===== src/rtl/crossing_pkg.sv =====
// crossing_pkg: shared types and limits for the crossing-register source and
// destination controllers.
//   xsrc_state_t  : source-side handshake FSM states
//   XSRC_SYNC_MIN : smallest legal acknowledge synchroniser depth
//   XSRC_SYNC_MAX : largest legal acknowledge synchroniser depth
package crossing_pkg;
  typedef enum logic [1:0] {
    IDLE     = 2'd0,
    LOAD     = 2'd1,
    ARM      = 2'd2,
    WAIT_ACK = 2'd3
  } xsrc_state_t;

  localparam int XSRC_SYNC_MIN = 2;
  localparam int XSRC_SYNC_MAX = 4;

  function automatic bit xsrc_sync_ok(input int n);
    return (n >= XSRC_SYNC_MIN) && (n <= XSRC_SYNC_MAX);
  endfunction
endpackage


===== src/rtl/crossing_reg_src_if.sv =====
// crossing_reg_src_if: write/crossing/handshake bundle of crossing_reg_src.
//   D_IN, EN      : write request from local logic
//   RDY           : write can be accepted this cycle
//   XD, XEN       : data and one-cycle load strobe to CrossingRegN
//   REQ_TGL       : request toggle to the destination domain
//   ACK_TGL       : acknowledge toggle back from the destination domain
// slave  : the source controller.
// master : its environment (local writer plus destination side).
interface crossing_reg_src_if #(
  parameter int width = 1
);
  logic [width-1:0] D_IN;
  logic             EN;
  logic             RDY;
  logic [width-1:0] XD;
  logic             XEN;
  logic             REQ_TGL;
  logic             ACK_TGL;

  modport master (output D_IN, EN, ACK_TGL, input RDY, XD, XEN, REQ_TGL);
  modport slave  (input D_IN, EN, ACK_TGL, output RDY, XD, XEN, REQ_TGL);
endinterface


===== src/rtl/sync_bit_n.sv =====
// sync_bit_n: stages-deep single-bit synchroniser, async active-low reset to 0.
//   i_clk   : destination clock
//   i_rst_n : asynchronous active-low reset
//   i_d     : asynchronous input bit
//   o_q     : synchronised bit (last stage)
module sync_bit_n #(
  parameter int stages = 2
) (
  input  logic i_clk,
  input  logic i_rst_n,
  input  logic i_d,
  output logic o_q
);
  logic [stages-1:0] r_sync;

  always_ff @(posedge i_clk or negedge i_rst_n) begin
    if (!i_rst_n) r_sync <= '0;
    else          r_sync <= {r_sync[stages-2:0], i_d};
  end

  assign o_q = r_sync[stages-1];
endmodule


===== src/rtl/crossing_reg_src.sv =====
// crossing_reg_src: source-domain controller feeding a CrossingRegN holding
// register. Loads XD/XEN for one cycle, toggles REQ_TGL one cycle later, then
// blocks until the resynchronised ACK_TGL matches REQ_TGL.
//   CLK, RST_N : source clock, asynchronous active-low reset
//   bus        : crossing_reg_src_if.slave (D_IN/EN/RDY/XD/XEN/REQ_TGL/ACK_TGL)
// Parameters: width (data width), init (reset value of XD), sync_stages (2..4).
// Optional macro CROSSING_REG_SRC_COALESCE_EN: RDY always 1; writes arriving
// while busy are coalesced into a hold register (last value wins) and launched
// straight from WAIT_ACK.
module crossing_reg_src
  import crossing_pkg::*;
#(
  parameter int               width       = 1,
  parameter logic [width-1:0] init        = '0,
  parameter int               sync_stages = 2
) (
  input logic                CLK,
  input logic                RST_N,
  crossing_reg_src_if.slave  bus
);
  if (!xsrc_sync_ok(sync_stages)) begin : g_bad_sync
    $error("crossing_reg_src: sync_stages must be within 2..4");
  end

  xsrc_state_t      r_state, w_nxt;
  logic [width-1:0] r_xd, w_xd;
  logic             r_xen, w_xen;
  logic             r_req, w_req;
  logic             w_ack_s;
  logic             w_rdy;
  logic             w_acc;

  sync_bit_n #(.stages(sync_stages)) u_ack_sync (
    .i_clk   (CLK),
    .i_rst_n (RST_N),
    .i_d     (bus.ACK_TGL),
    .o_q     (w_ack_s)
  );

`ifdef CROSSING_REG_SRC_COALESCE_EN
  logic [width-1:0] r_hold, w_hold;
  logic             r_pend, w_pend;
  assign w_rdy = 1'b1;
`else
  assign w_rdy = (r_state == IDLE);
`endif

  assign w_acc = bus.EN && w_rdy;

  always_comb begin
    w_nxt = r_state;
    w_xd  = r_xd;
    w_xen = 1'b0;
    w_req = r_req;
`ifdef CROSSING_REG_SRC_COALESCE_EN
    w_hold = r_hold;
    w_pend = r_pend;
`endif
    case (r_state)
      IDLE: begin
        if (w_acc) begin
          w_xd  = bus.D_IN;
          w_xen = 1'b1;
          w_nxt = LOAD;
        end
      end
      LOAD: w_nxt = ARM;
      // Request is toggled only after CrossingRegN has held XD for a cycle.
      ARM: begin
        w_req = ~r_req;
        w_nxt = WAIT_ACK;
      end
      WAIT_ACK: begin
        if (w_ack_s == r_req) begin
          w_nxt = IDLE;
`ifdef CROSSING_REG_SRC_COALESCE_EN
          // A fresh write on the exit cycle beats the held value.
          if (bus.EN) begin
            w_xd   = bus.D_IN;
            w_xen  = 1'b1;
            w_pend = 1'b0;
            w_nxt  = LOAD;
          end else if (r_pend) begin
            w_xd   = r_hold;
            w_xen  = 1'b1;
            w_pend = 1'b0;
            w_nxt  = LOAD;
          end
`endif
        end
      end
      default: w_nxt = IDLE;
    endcase
`ifdef CROSSING_REG_SRC_COALESCE_EN
    // Any write not launched directly this cycle lands in the hold register.
    if (bus.EN && !w_xen) begin
      w_hold = bus.D_IN;
      w_pend = 1'b1;
    end
`endif
  end

  always_ff @(posedge CLK or negedge RST_N) begin
    if (!RST_N) begin
      r_state <= IDLE;
      r_xd    <= init;
      r_xen   <= 1'b0;
      r_req   <= 1'b0;
    end else begin
      r_state <= w_nxt;
      r_xd    <= w_xd;
      r_xen   <= w_xen;
      r_req   <= w_req;
    end
  end

`ifdef CROSSING_REG_SRC_COALESCE_EN
  always_ff @(posedge CLK or negedge RST_N) begin
    if (!RST_N) begin
      r_hold <= init;
      r_pend <= 1'b0;
    end else begin
      r_hold <= w_hold;
      r_pend <= w_pend;
    end
  end
`endif

  assign bus.RDY     = w_rdy;
  assign bus.XD      = r_xd;
  assign bus.XEN     = r_xen;
  assign bus.REQ_TGL = r_req;
endmodule

===== src/flat_wrapper.sv =====
// flat-port wrapper written by rule: the top's interface ports become plain ports
module crossing_reg_src_flat import crossing_pkg::*;
#(
  parameter int               width       = 1,
  parameter logic [width-1:0] init        = '0,
  parameter int               sync_stages = 2
)
  (CLK, RST_N, bus_D_IN, bus_EN, bus_ACK_TGL, bus_RDY, bus_XD, bus_XEN, bus_REQ_TGL);
  crossing_reg_src_if #(.width(width)) bus_i ();
  input logic CLK;
  input logic RST_N;
  input wire logic [$bits(bus_i.D_IN)-1:0] bus_D_IN;
  input wire logic [$bits(bus_i.EN)-1:0] bus_EN;
  input wire logic [$bits(bus_i.ACK_TGL)-1:0] bus_ACK_TGL;
  output wire logic [$bits(bus_i.RDY)-1:0] bus_RDY;
  output wire logic [$bits(bus_i.XD)-1:0] bus_XD;
  output wire logic [$bits(bus_i.XEN)-1:0] bus_XEN;
  output wire logic [$bits(bus_i.REQ_TGL)-1:0] bus_REQ_TGL;
  assign bus_i.D_IN = bus_D_IN;
  assign bus_i.EN = bus_EN;
  assign bus_i.ACK_TGL = bus_ACK_TGL;
  assign bus_RDY = bus_i.RDY;
  assign bus_XD = bus_i.XD;
  assign bus_XEN = bus_i.XEN;
  assign bus_REQ_TGL = bus_i.REQ_TGL;
  crossing_reg_src #(.width(width), .init(init), .sync_stages(sync_stages)) u_core (.CLK(CLK), .RST_N(RST_N), .bus(bus_i));
endmodule

===== config.mk =====
export PLATFORM = asap7
export DESIGN_NAME = crossing_reg_src_flat
export DESIGN_NICKNAME = d
export VERILOG_FILES = /design/src/rtl/crossing_pkg.sv /design/src/rtl/crossing_reg_src_if.sv /design/src/rtl/sync_bit_n.sv /design/src/rtl/crossing_reg_src.sv /design/src/flat_wrapper.sv
export SDC_FILE = /design/constraint.sdc
export NUM_CORES = 1
export LEC_CHECK = 0
export ABC_AREA = 1
export BUFFER_PORTS_ARGS = -buffer_cell BUFx3_ASAP7_75t_R
export CAP_MARGIN = 25
export CORE_MARGIN = 1
export CORE_UTILIZATION = 25
export CORNER = TC
export DETAILED_ROUTE_END_ITERATION = 16
export SLEW_MARGIN = 20
export SYNTH_ARGS = -nofsm -noshare
export SYNTH_HDL_FRONTEND = slang
export SYNTH_SLANG_ARGS = --single-unit

===== constraint.sdc =====
# times in ps, capacitances in fF
create_clock -name CLK -period 220 [get_ports CLK]
set_input_delay 44 -clock CLK [delete_from_list [all_inputs] [get_ports CLK]]
set_output_delay 44 -clock CLK [all_outputs]
set_load 5 [all_outputs]

==> metrics.md, run 1 <==
| Metric | Value |
|---|---|
| Register area share after synthesis | 0.574 |
| LEAKAGE | 4.40 nW |
| Drt total wl | 65 um |
| Overall Power | 0.000200 W |
| Largest delay share family, worst path | flip-flops |
| #FFs+latches synth | 7 |
| Gate Count Post-Synth | 28 |
| CTS HTree Levels | 1 |
| Crit share post-route | 0.913 |
| RSZ-0062 raised after global routing | no |
| Crit path DAT | 157 ps |
| First-pass GRT wire length | 110 um |
| CTS tree | built |
| GP Congestion | 0.485 |
| DIE HEIGHT | 6.30 um |
| # clock sinks | 7 |
| Area of the multi-input gates | 1.46 um2 |
| Ports | 9 |
| Port Buf Inserts | 8 |
| Outcome | finished, final reports clean |
| Final min period | 201 ps |
| Fmax | 4.98 GHz |
| DRC | 0 |
| Syn avg cell area | 0.165 um2 |
| Crit path cell chain | AND2x4 > BUFx3 |
| Clock Skews | 3.12 ps |
| Worst slew pin tran | 39.3 ps |
| Largest net degree at the start of global routing | 8 |
| R2R Path Start | u_core.r_state[1] |
| HP Start | bus_ACK_TGL |
| PwrDens | 28600 nW/um2 |
| CP endpoint kind | output pin |
| Warnings from Yosys | 1 |
| Worst setup SP type | register |
| Tot GR Track Use | 0.0233 |
| Cell Area, Synth | 4.62 um2 |
| Post-detail-place hpwl | 54.7 um |
| Slowest Stage Delay on Critical Path | 64 ps |
| Final setup viols | 0 |
| CTS root buf | BUFx2 |
| Inserted Clock Buffers | 3 |
| Crit-path max FO | 3 |
| Tightest Hold Check Type | in -> reg |
| DR vias/cell | 3.49 |
| Ant. Diodes | 0 |
| Commonest non-fill, non-tap cell in the layout | BUFx3 |
| Die area | 39.7 um2 |
| Total gr overflow | 0 |
| Worst skew pair latency | 38 ps |
| First DRT Iteration DRCs | 0 |
| Kind of critical path | reg -> out |
| Setup TNS | 0 ps |
| Headroom to the max-slew limit | 0.877 |
| Placeable Area | 17.3 um2 |
| Slew Viols, Final | 0 |
| Vias in the first global route | 289 |
| Die W | 6.30 um |
| Reg area | 2.65 um2 |
| Final hold vios | 0 |
| DRT antenna net count | 0 |
| Layout Utilization | 0.404 |
| Pre-antenna DRT Iters | 1 |
| Cell Rows | 15 |
| Fillcell total | 102 |
| Maxcap violations | 0 |
| Post-CTS sizing | 0 |
| Commonest cells after routing, fill and taps aside | BUFx3, DFFASRHQNx1, TIEHIx1 |
| Starting density of the core | 0.268 |
| Worst path required time | 176 ps |
| Layout cell share with drive strength beyond 1 | 0.417 |
| Vias | 272 |
| Worst path bufs/invs | 1 |
| Yosys cell types | 13 |
| Clock transition at path regs | 17 ps |
| Max clock buf depth | 2 |
| Area growth from synthesis to layout | 51.1% |
| Layout Nets | 54 |
| Critical Path Source | u_core.r_state[1] |
| Peak VDD IR | 0.00562 V |
| Slowest-stage cell, CP | DFFASRHQNx1 |
| Wire length per cell | 0.833 um |
final cells by class:
| cell class | instances | area share |
|---|---|---|
| timing repair buffer | 11 | 0.136 |
| tap | 30 | 0.125 |
| multi-input combinational | 12 | 0.209 |
| inverter | 7 | 0.0459 |
| sequential | 7 | 0.380 |
| tie | 7 | 0.0438 |
| clock buffer | 4 | 0.0605 |
synthesized netlist by cell type:
master,n,share of area
TIEHIx1,1,0.0095
XNOR2x2,1,0.035
OAI21x1,4,0.10
INVx1,6,0.057
XOR2x2,1,0.035
BUFx6f,1,0.032
AND2x4,1,0.032
INVx2,1,0.013
AOI21x1,1,0.025
DFFASRHQNx1,7,0.57
NAND2x1,2,0.038
NAND2x2,1,0.032
NOR2x1,1,0.019
report_power, final:
part	switching [W]	internal (W)	leakage (nW)
registers	0.00000807	0.0000521	1.23
clock network	0.0000146	0.0000329	0.512
logic	0.0000505	0.0000414	2.66
total	0.0000732	0.000126	4.40
worst paths after layout:
kind                                          endpoint  slack [ps]  cells past startpoint
setup / recovery                               bus_RDY          19                      2
hold / removal             u_core.u_ack_sync.r_sync[0]           5                      1
setup reg to reg                    u_core.bus.REQ_TGL          51                      4
hold reg to reg            u_core.u_ack_sync.r_sync[1]          46                      1
max in group asynchronous            u_core.r_state[0]         192                      2
min in group asynchronous                u_core.bus.XD          12                      2
state kept, by name (all words and copies together) (netlist names):
name	cells
u_core.r_state	2
u_core.bus.REQ_TGL	1
u_core.bus.XEN	1
u_core.bus.XD	1
u_core.u_ack_sync.r_sync	2
metal layers:
metal | track usage | wire [um]
M5 | 0.00632 | 2
M4 | 0.0330 | 9
M2 | 0.0364 | 23
M6 | 0 | 0
M3 | 0.0407 | 29
M7 | 0 | 0
kinds of logic after synthesis:
kind of cell | synth area share
xor gates and xnor gates | 0.0694
DFF | 0.574
and+or+nand+nor | 0.120
buffers and inverters | 0.101
AOI/OAI and AO/OA | 0.126
other | 0.00946
metrics by stage:
stage	setup slack (ps)	hold slack [ps]	cell area, um2	std cells
final	19.2	4.71	6.98	78
after global placement	43.3	39.4	6.40	72
after floorplan	62.8	22.8	4.88	34
after CTS	18.8	4.42	6.98	78
after detailed placement	42.4	39.2	6.40	72
after global routing	14.3	3.11	6.98	78
timing repair:
action | CTS | global route
endpoints found under the setup margin | 1 | 0
hold buffers | 1 | 0
setup buffers | 1 | 0
hold endpoints to repair | 7 | 0
(Power assumes the default switching activity.)
==> run 2, diff against run 1 <==
==> constraint.sdc (replaced) <==
# times in ps, capacitances in fF
create_clock -name CLK -period 236 [get_ports CLK]
set_input_delay 47.2 -clock CLK [delete_from_list [all_inputs] [get_ports CLK]]
set_output_delay 47.2 -clock CLK [all_outputs]
set_load 5 [all_outputs]
==> run 2 against run 1 <==
Net effect: clock skew about the same; core utilization decreased by 0.51 points; sequential share of layout area increased by 0.48 points; sequential cell count unchanged; global-route usage decreased by 0.054 points; power decreased by 8.5%.
==> metrics.md, run 2 (synthesis gave the netlist of run 1 again) <==
| Metric | Value |
|---|---|
| Starting density of the core | 0.268 (unchanged) |
| Wire length per cell | 0.818 um (-1.8%) |
| RSZ-0062 raised after global routing | no |
| Die W | 6.30 um (unchanged) |
| Final setup viols | 0 (unchanged) |
| # clock sinks | 7 (unchanged) |
| Ant. Diodes | 0 (unchanged) |
| Crit share post-route | 0.949 |
| R2R Path Start | u_core.r_state[1] |
| Clock Skews | 3.08 ps (-0.0412 ps) |
| Post-CTS sizing | 0 (unchanged) |
| DIE HEIGHT | 6.30 um (unchanged) |
| Hold EP | u_core.u_ack_sync.r_sync[0] |
| First-pass GRT wire length | 106 um (-3.6%) |
| CTS tree | built |
| Reg2Reg Depth | 3 (-1) |
| Slew Viols, Final | 0 (unchanged) |
| Final hold vios | 0 (unchanged) |
| Kind of critical path | reg -> out |
| CTS HTree Levels | 1 (unchanged) |
| Pre-antenna DRT Iters | 1 (unchanged) |
| Port Buf Inserts | 8 (unchanged) |
| Biggest regs | u_core.r_state x2, u_core.u_ack_sync.r_sync x2 |
| Inserted Clock Buffers | 3 (unchanged) |
| Vias | 268 (-1.5%) |
| Drt total wl | 63 um (-3.1%) |
| Hold Crit Depth | 1 (unchanged) |
| Setup TNS | 0 ps (unchanged) |
| GP Congestion | 0.485 (unchanged) |
| Maxcap violations | 0 (unchanged) |
| Total gr overflow | 0 (unchanged) |
| Layout cell share with drive strength beyond 1 | 0.404 (-0.0124) |
| Placeable Area | 17.3 um2 (unchanged) |
| Commonest cells after routing, fill and taps aside | BUFx3, DFFASRHQNx1, TIEHIx1 |
| Crit path DAT | 177 ps (+20 ps) |
| Area growth from synthesis to layout | 49.2% |
| Tightest Hold Check Type | in -> reg |
| Headroom to the max-slew limit | 0.830 (-0.0474) |
| Ports | 9 (unchanged) |
| Final min period | 224 ps |
| CP endpoint kind | output pin |
| Largest net degree at the start of global routing | 8 (unchanged) |
| Peak VDD IR | 0.00518 V (-7.8%) |
| Tot GR Track Use | 0.0227 (-0.000542) |
| Commonest non-fill, non-tap cell in the layout | BUFx3 |
| Worst skew pair latency | 38 ps (about the same) |
| R2R setup slack | 69 ps (+18 ps) |
| Vias in the first global route | 277 (-4.2%) |
| PwrDens | 26500 nW/um2 (-7.4%) |
| Clock transition at path regs | 17 ps (about the same) |
| Setup Buffers After CTS | 0 (-1) |
| Final Hold Slack | 7.92 ps (+3.21 ps) |
| CTS root buf | BUFx2 |
| HP Start | bus_ACK_TGL |
| DR vias/cell | 3.48 (-0.19%) |
| Cts hold-fix bufs | 1 (unchanged) |
| Fmax | 4.46 GHz |
| RR Endpoint | u_core.bus.REQ_TGL |
| Post-detail-place hpwl | 54.7 um (unchanged) |
| First DRT Iteration DRCs | 0 (unchanged) |
| Die area | 39.7 um2 (unchanged) |
| Worst slew pin tran | 54.4 ps (+15.2 ps) |
| LEAKAGE | 4.29 nW (-2.6%) |
| Crit-path max FO | 4 (+1) |
| Cell Rows | 15 (unchanged) |
| DRT antenna net count | 0 (unchanged) |
| Layout Nets | 53 (-1.9%) |
| DRC | 0 (unchanged) |
| Max clock buf depth | 2 (unchanged) |
| Worst setup SP type | register |
| Worst path required time | 189 ps (+13 ps) |
| Outcome | finished, final reports clean |
[run 2: cell count changes in the layout (fill, tap and decap cells not counted), sizes merged]
cell	previous run	this run
BUF	15	14
[run 2: per-stage QoR]
stage,power [W],instance area [um2],setup WS (ps),util,cells
final,0.000183,6.90,12.0,0.399,77
after global routing,0.000189,6.90,7.30,0.399,77
after CTS,0.000184,6.90,11.2,0.399,77
after detailed placement,0.000140,6.40,55.2,0.370,72
after global placement,0.000140,6.40,56.1,0.370,72
after floorplan,0.000125,4.88,78.2,-,34
[run 2: power breakdown]
group          internal (W)  switching (W)  leakage (nW)  total (W)
Combinational     0.0000360      0.0000439          2.54  0.0000798
Clock             0.0000306      0.0000136         0.512  0.0000443
Sequential        0.0000486     0.00000988          1.23  0.0000585
[run 2: worst max path at each step]
stage,slack (ps),startpoint,cells past startpoint,to
2_1_floorplan,78,u_core.r_state[1],1,bus_RDY
3_5_place_dp,55,u_core.r_state[1],2,bus_RDY
5_1_grt,7,u_core.r_state[1],2,bus_RDY
4_1_cts,11,u_core.r_state[1],2,bus_RDY
3_3_place_gp,56,u_core.r_state[1],2,bus_RDY
6_report,12,u_core.r_state[1],2,bus_RDY
[run 2: area by class of cell]
cell class	instances	area [um2]
fill	102	10.4
sequential	7	2.65
multi-input combinational	12	1.46
tap	30	0.875
timing repair buffer	10	0.860
clock buffer	4	0.423
inverter	7	0.321
tie	7	0.306
[run 2: routing by layer]
| layer | up-vias | GRT usage | wire (um) |
|---|---|---|---|
| M5 | 0 | 0.00632 | 2 |
| M1 | 111 | - | - |
| M2 | 138 | 0.0364 | 23 |
| M3 | 14 | 0.0383 | 28 |
| M6 | 0 | 0 | 0 |
| M7 | - | 0 | 0 |
| M4 | 5 | 0.0330 | 9 |
[run 2: worst max-delay path, stage by stage (launching register included)]
cell and delay (ps):
DFFASRHQNx1 79, AND2x4 35, BUFx3 24
==> run 3, diff against run 2 <==
--- a/config.mk
+++ b/config.mk
@@ -6,12 +6,12 @@
 export NUM_CORES = 1
 export LEC_CHECK = 0
 export ABC_AREA = 1
-export BUFFER_PORTS_ARGS = -buffer_cell BUFx3_ASAP7_75t_R
 export CAP_MARGIN = 25
 export CORE_MARGIN = 1
 export CORE_UTILIZATION = 25
 export CORNER = TC
 export DETAILED_ROUTE_END_ITERATION = 16
+export DONT_BUFFER_PORTS = 1
 export SLEW_MARGIN = 20
 export SYNTH_ARGS = -nofsm -noshare
 export SYNTH_HDL_FRONTEND = slang
==> run 3 against run 2 <==
Net effect: sequential cell count is the same; final cell count shrank 10%; sequential share of layout area grew 5.4 points; worst hold slack lost 3.9 ps; first-iteration DRC count is the same; clock power shrank 31%; critical path depth shrank 1; largest cell class unchanged.
==> metrics.md, run 3 (synthesis gave the netlist of run 1 again) <==
| Metric | Value |
|---|---|
| Outcome | finished, final reports clean |
| Kind of critical path | reg -> out |
| CTS root buf | BUFx2 |
| DR vias/cell | 3.91 (+12%) |
| Final hold vios | 0 (unchanged) |
| Fin cells | 69 (-10%) |
| Starting density of the core | 0.268 (unchanged) |
| DRT antenna net count | 0 (unchanged) |
| Crit-path max FO | 5 (+1) |
| Pre-antenna DRT Iters | 1 (unchanged) |
| Worst slew pin tran | 62.7 ps (+8.26 ps) |
| Setup Buffers After CTS | 0 (unchanged) |
| Worst path required time | 189 ps (about the same) |
| Port Buf Inserts | 0 (-8) |
| Inserted Clock Buffers | 3 (unchanged) |
| Slowest-stage cell, CP | DFFASRHQNx1 |
| Die area | 39.7 um2 (unchanged) |
| Final setup viols | 0 (unchanged) |
| Fillcell total | 91 (-11%) |
| Drt total wl | 70 um (+11%) |
| Reg area | 2.65 um2 (unchanged) |
| Largest delay share family, worst path | flip-flops |
| Biggest regs | u_core.r_state x2, u_core.u_ack_sync.r_sync x2 |
| Wire length per cell | 1.01 um (+24%) |
| GP Congestion | 0.501 (+3.3%) |
| Slowest Stage Delay on Critical Path | 83 ps (+4 ps) |
| Worst skew pair latency | 38 ps (about the same) |
| Final min period | 208 ps (-16.1 ps) |
| Maxcap violations | 0 (unchanged) |
| Crit path DAT | 161 ps (-16 ps) |
| Post-detail-place hpwl | 55.9 um (+2.2%) |
| Tightest Hold Check Type | in -> async |
| Tot GR Track Use | 0.0254 (+0.00269) |
| Vias in the first global route | 280 (+1.1%) |
| Fmax | 4.81 GHz (+7.8%) |
| CTS HTree Levels | 1 (unchanged) |
| Ports | 9 (unchanged) |
| First-pass GRT wire length | 116 um (+9.4%) |
| RSZ-0062 raised after global routing | no |
| Layout Nets | 45 (-15%) |
| LEAKAGE | 3.05 nW (-29%) |
| WL M3 | 31 um (+11%) |
| Area growth from synthesis to layout | 30.9% |
| Peak VDD IR | 0.00314 V (-39%) |
| Layout cell share with drive strength beyond 1 | 0.282 (-0.122) |
| R2R Path Start | u_core.r_state[1] |
| Commonest cells after routing, fill and taps aside | DFFASRHQNx1, TIEHIx1, INVx1, BUFx2, OAI21x1 |
| RR Endpoint | u_core.bus.REQ_TGL |
| Worst path bufs/invs | 0 (-1) |
| Layout Utilization | 0.350 (-0.0489) |
| Vias | 270 (+0.75%) |
| PwrDens | 25200 nW/um2 (-4.6%) |
| Worst setup SP type | register |
| Reg2Reg Depth | 3 (unchanged) |
| Setup TNS | 0 ps (unchanged) |
| Dpl cells | 63 (-13%) |
| Cell Rows | 15 (unchanged) |
| R2R setup slack | 70 ps (about the same) |
| WL M2 | 22 um (-4.3%) |
| Clock transition at path regs | 15 ps (-2 ps) |
| DIE HEIGHT | 6.30 um (unchanged) |
| # clock sinks | 7 (unchanged) |
| CTS tree | built |
| Total gr overflow | 0 (unchanged) |
| Area of the multi-input gates | 1.46 um2 (unchanged) |
| CP endpoint kind | output pin |
| Overall Power | 0.000153 W (-16%) |
| Slew Viols, Final | 0 (unchanged) |
| Clock Skews | 1.80 ps (-1.27 ps) |
| Crit path cell chain | AND2x4 |
| Headroom to the max-slew limit | 0.804 (-0.0258) |
| Die W | 6.30 um (unchanged) |
| First DRT Iteration DRCs | 0 (unchanged) |
| DRC | 0 (unchanged) |
| Largest net degree at the start of global routing | 8 (unchanged) |
| Max clock buf depth | 2 (unchanged) |
| M4 wire len | 9 um (unchanged) |
| Ant. Diodes | 0 (unchanged) |
| Placeable Area | 17.3 um2 (unchanged) |
| Crit share post-route | 0.881 (-0.0684) |
[run 3: cell count changes in the layout (fill, tap and decap cells not counted), sizes merged]
cell  previous run  this run
BUF             14         6
[run 3: worst max-delay path by stage]
stage	slack, ps	cells past startpoint	to	start
floorplan	78	1	bus_RDY	u_core.r_state[1]
global placement	72	3	u_core.bus.REQ_TGL	u_core.r_state[1]
detailed placement	71	3	u_core.bus.REQ_TGL	u_core.r_state[1]
CTS	28	1	bus_RDY	u_core.r_state[0]
global route	23	1	bus_RDY	u_core.r_state[0]
finish	28	1	bus_RDY	u_core.r_state[0]
[run 3: timing repair]
action	in CTS	in global routing
resized for setup	0	0
hold buffers	2	0
hold endpoints to repair	8	0
[run 3: layout make-up]
class / instances / area share
multi-input cells: 12 / 0.241
inverters: 7 / 0.0530
well taps: 30 / 0.145
repair buffers: 2 / 0.0241
tie cells: 7 / 0.0506
clock buffers: 4 / 0.0482
flip-flops and latches: 7 / 0.439
[run 3: metal layers]
| metal | track usage | part of all wire |
|---|---|---|
| M7 | 0 | 0 |
| M6 | 0 | 0 |
| M5 | 0.0211 | 0.071 |
| M4 | 0.0247 | 0.13 |
| M3 | 0.0438 | 0.44 |
| M2 | 0.0382 | 0.31 |
[run 3: report_power, final]
group          switching [W]  internal [W]
clock network      0.0000133     0.0000170
registers          0.0000137     0.0000487
logic              0.0000371     0.0000229
total              0.0000641     0.0000886
[run 3: per-stage QoR]
step	instance area [um2]	setup WS (ps)	hold slack [ps]
2_1_floorplan	4.88	78.2	26.0
3_3_place_gp	5.61	71.8	26.2
3_5_place_dp	5.61	71.4	26.2
4_1_cts	6.05	28.1	4.01
5_1_grt	6.05	22.9	1.73
6_report	6.05	28.1	3.97
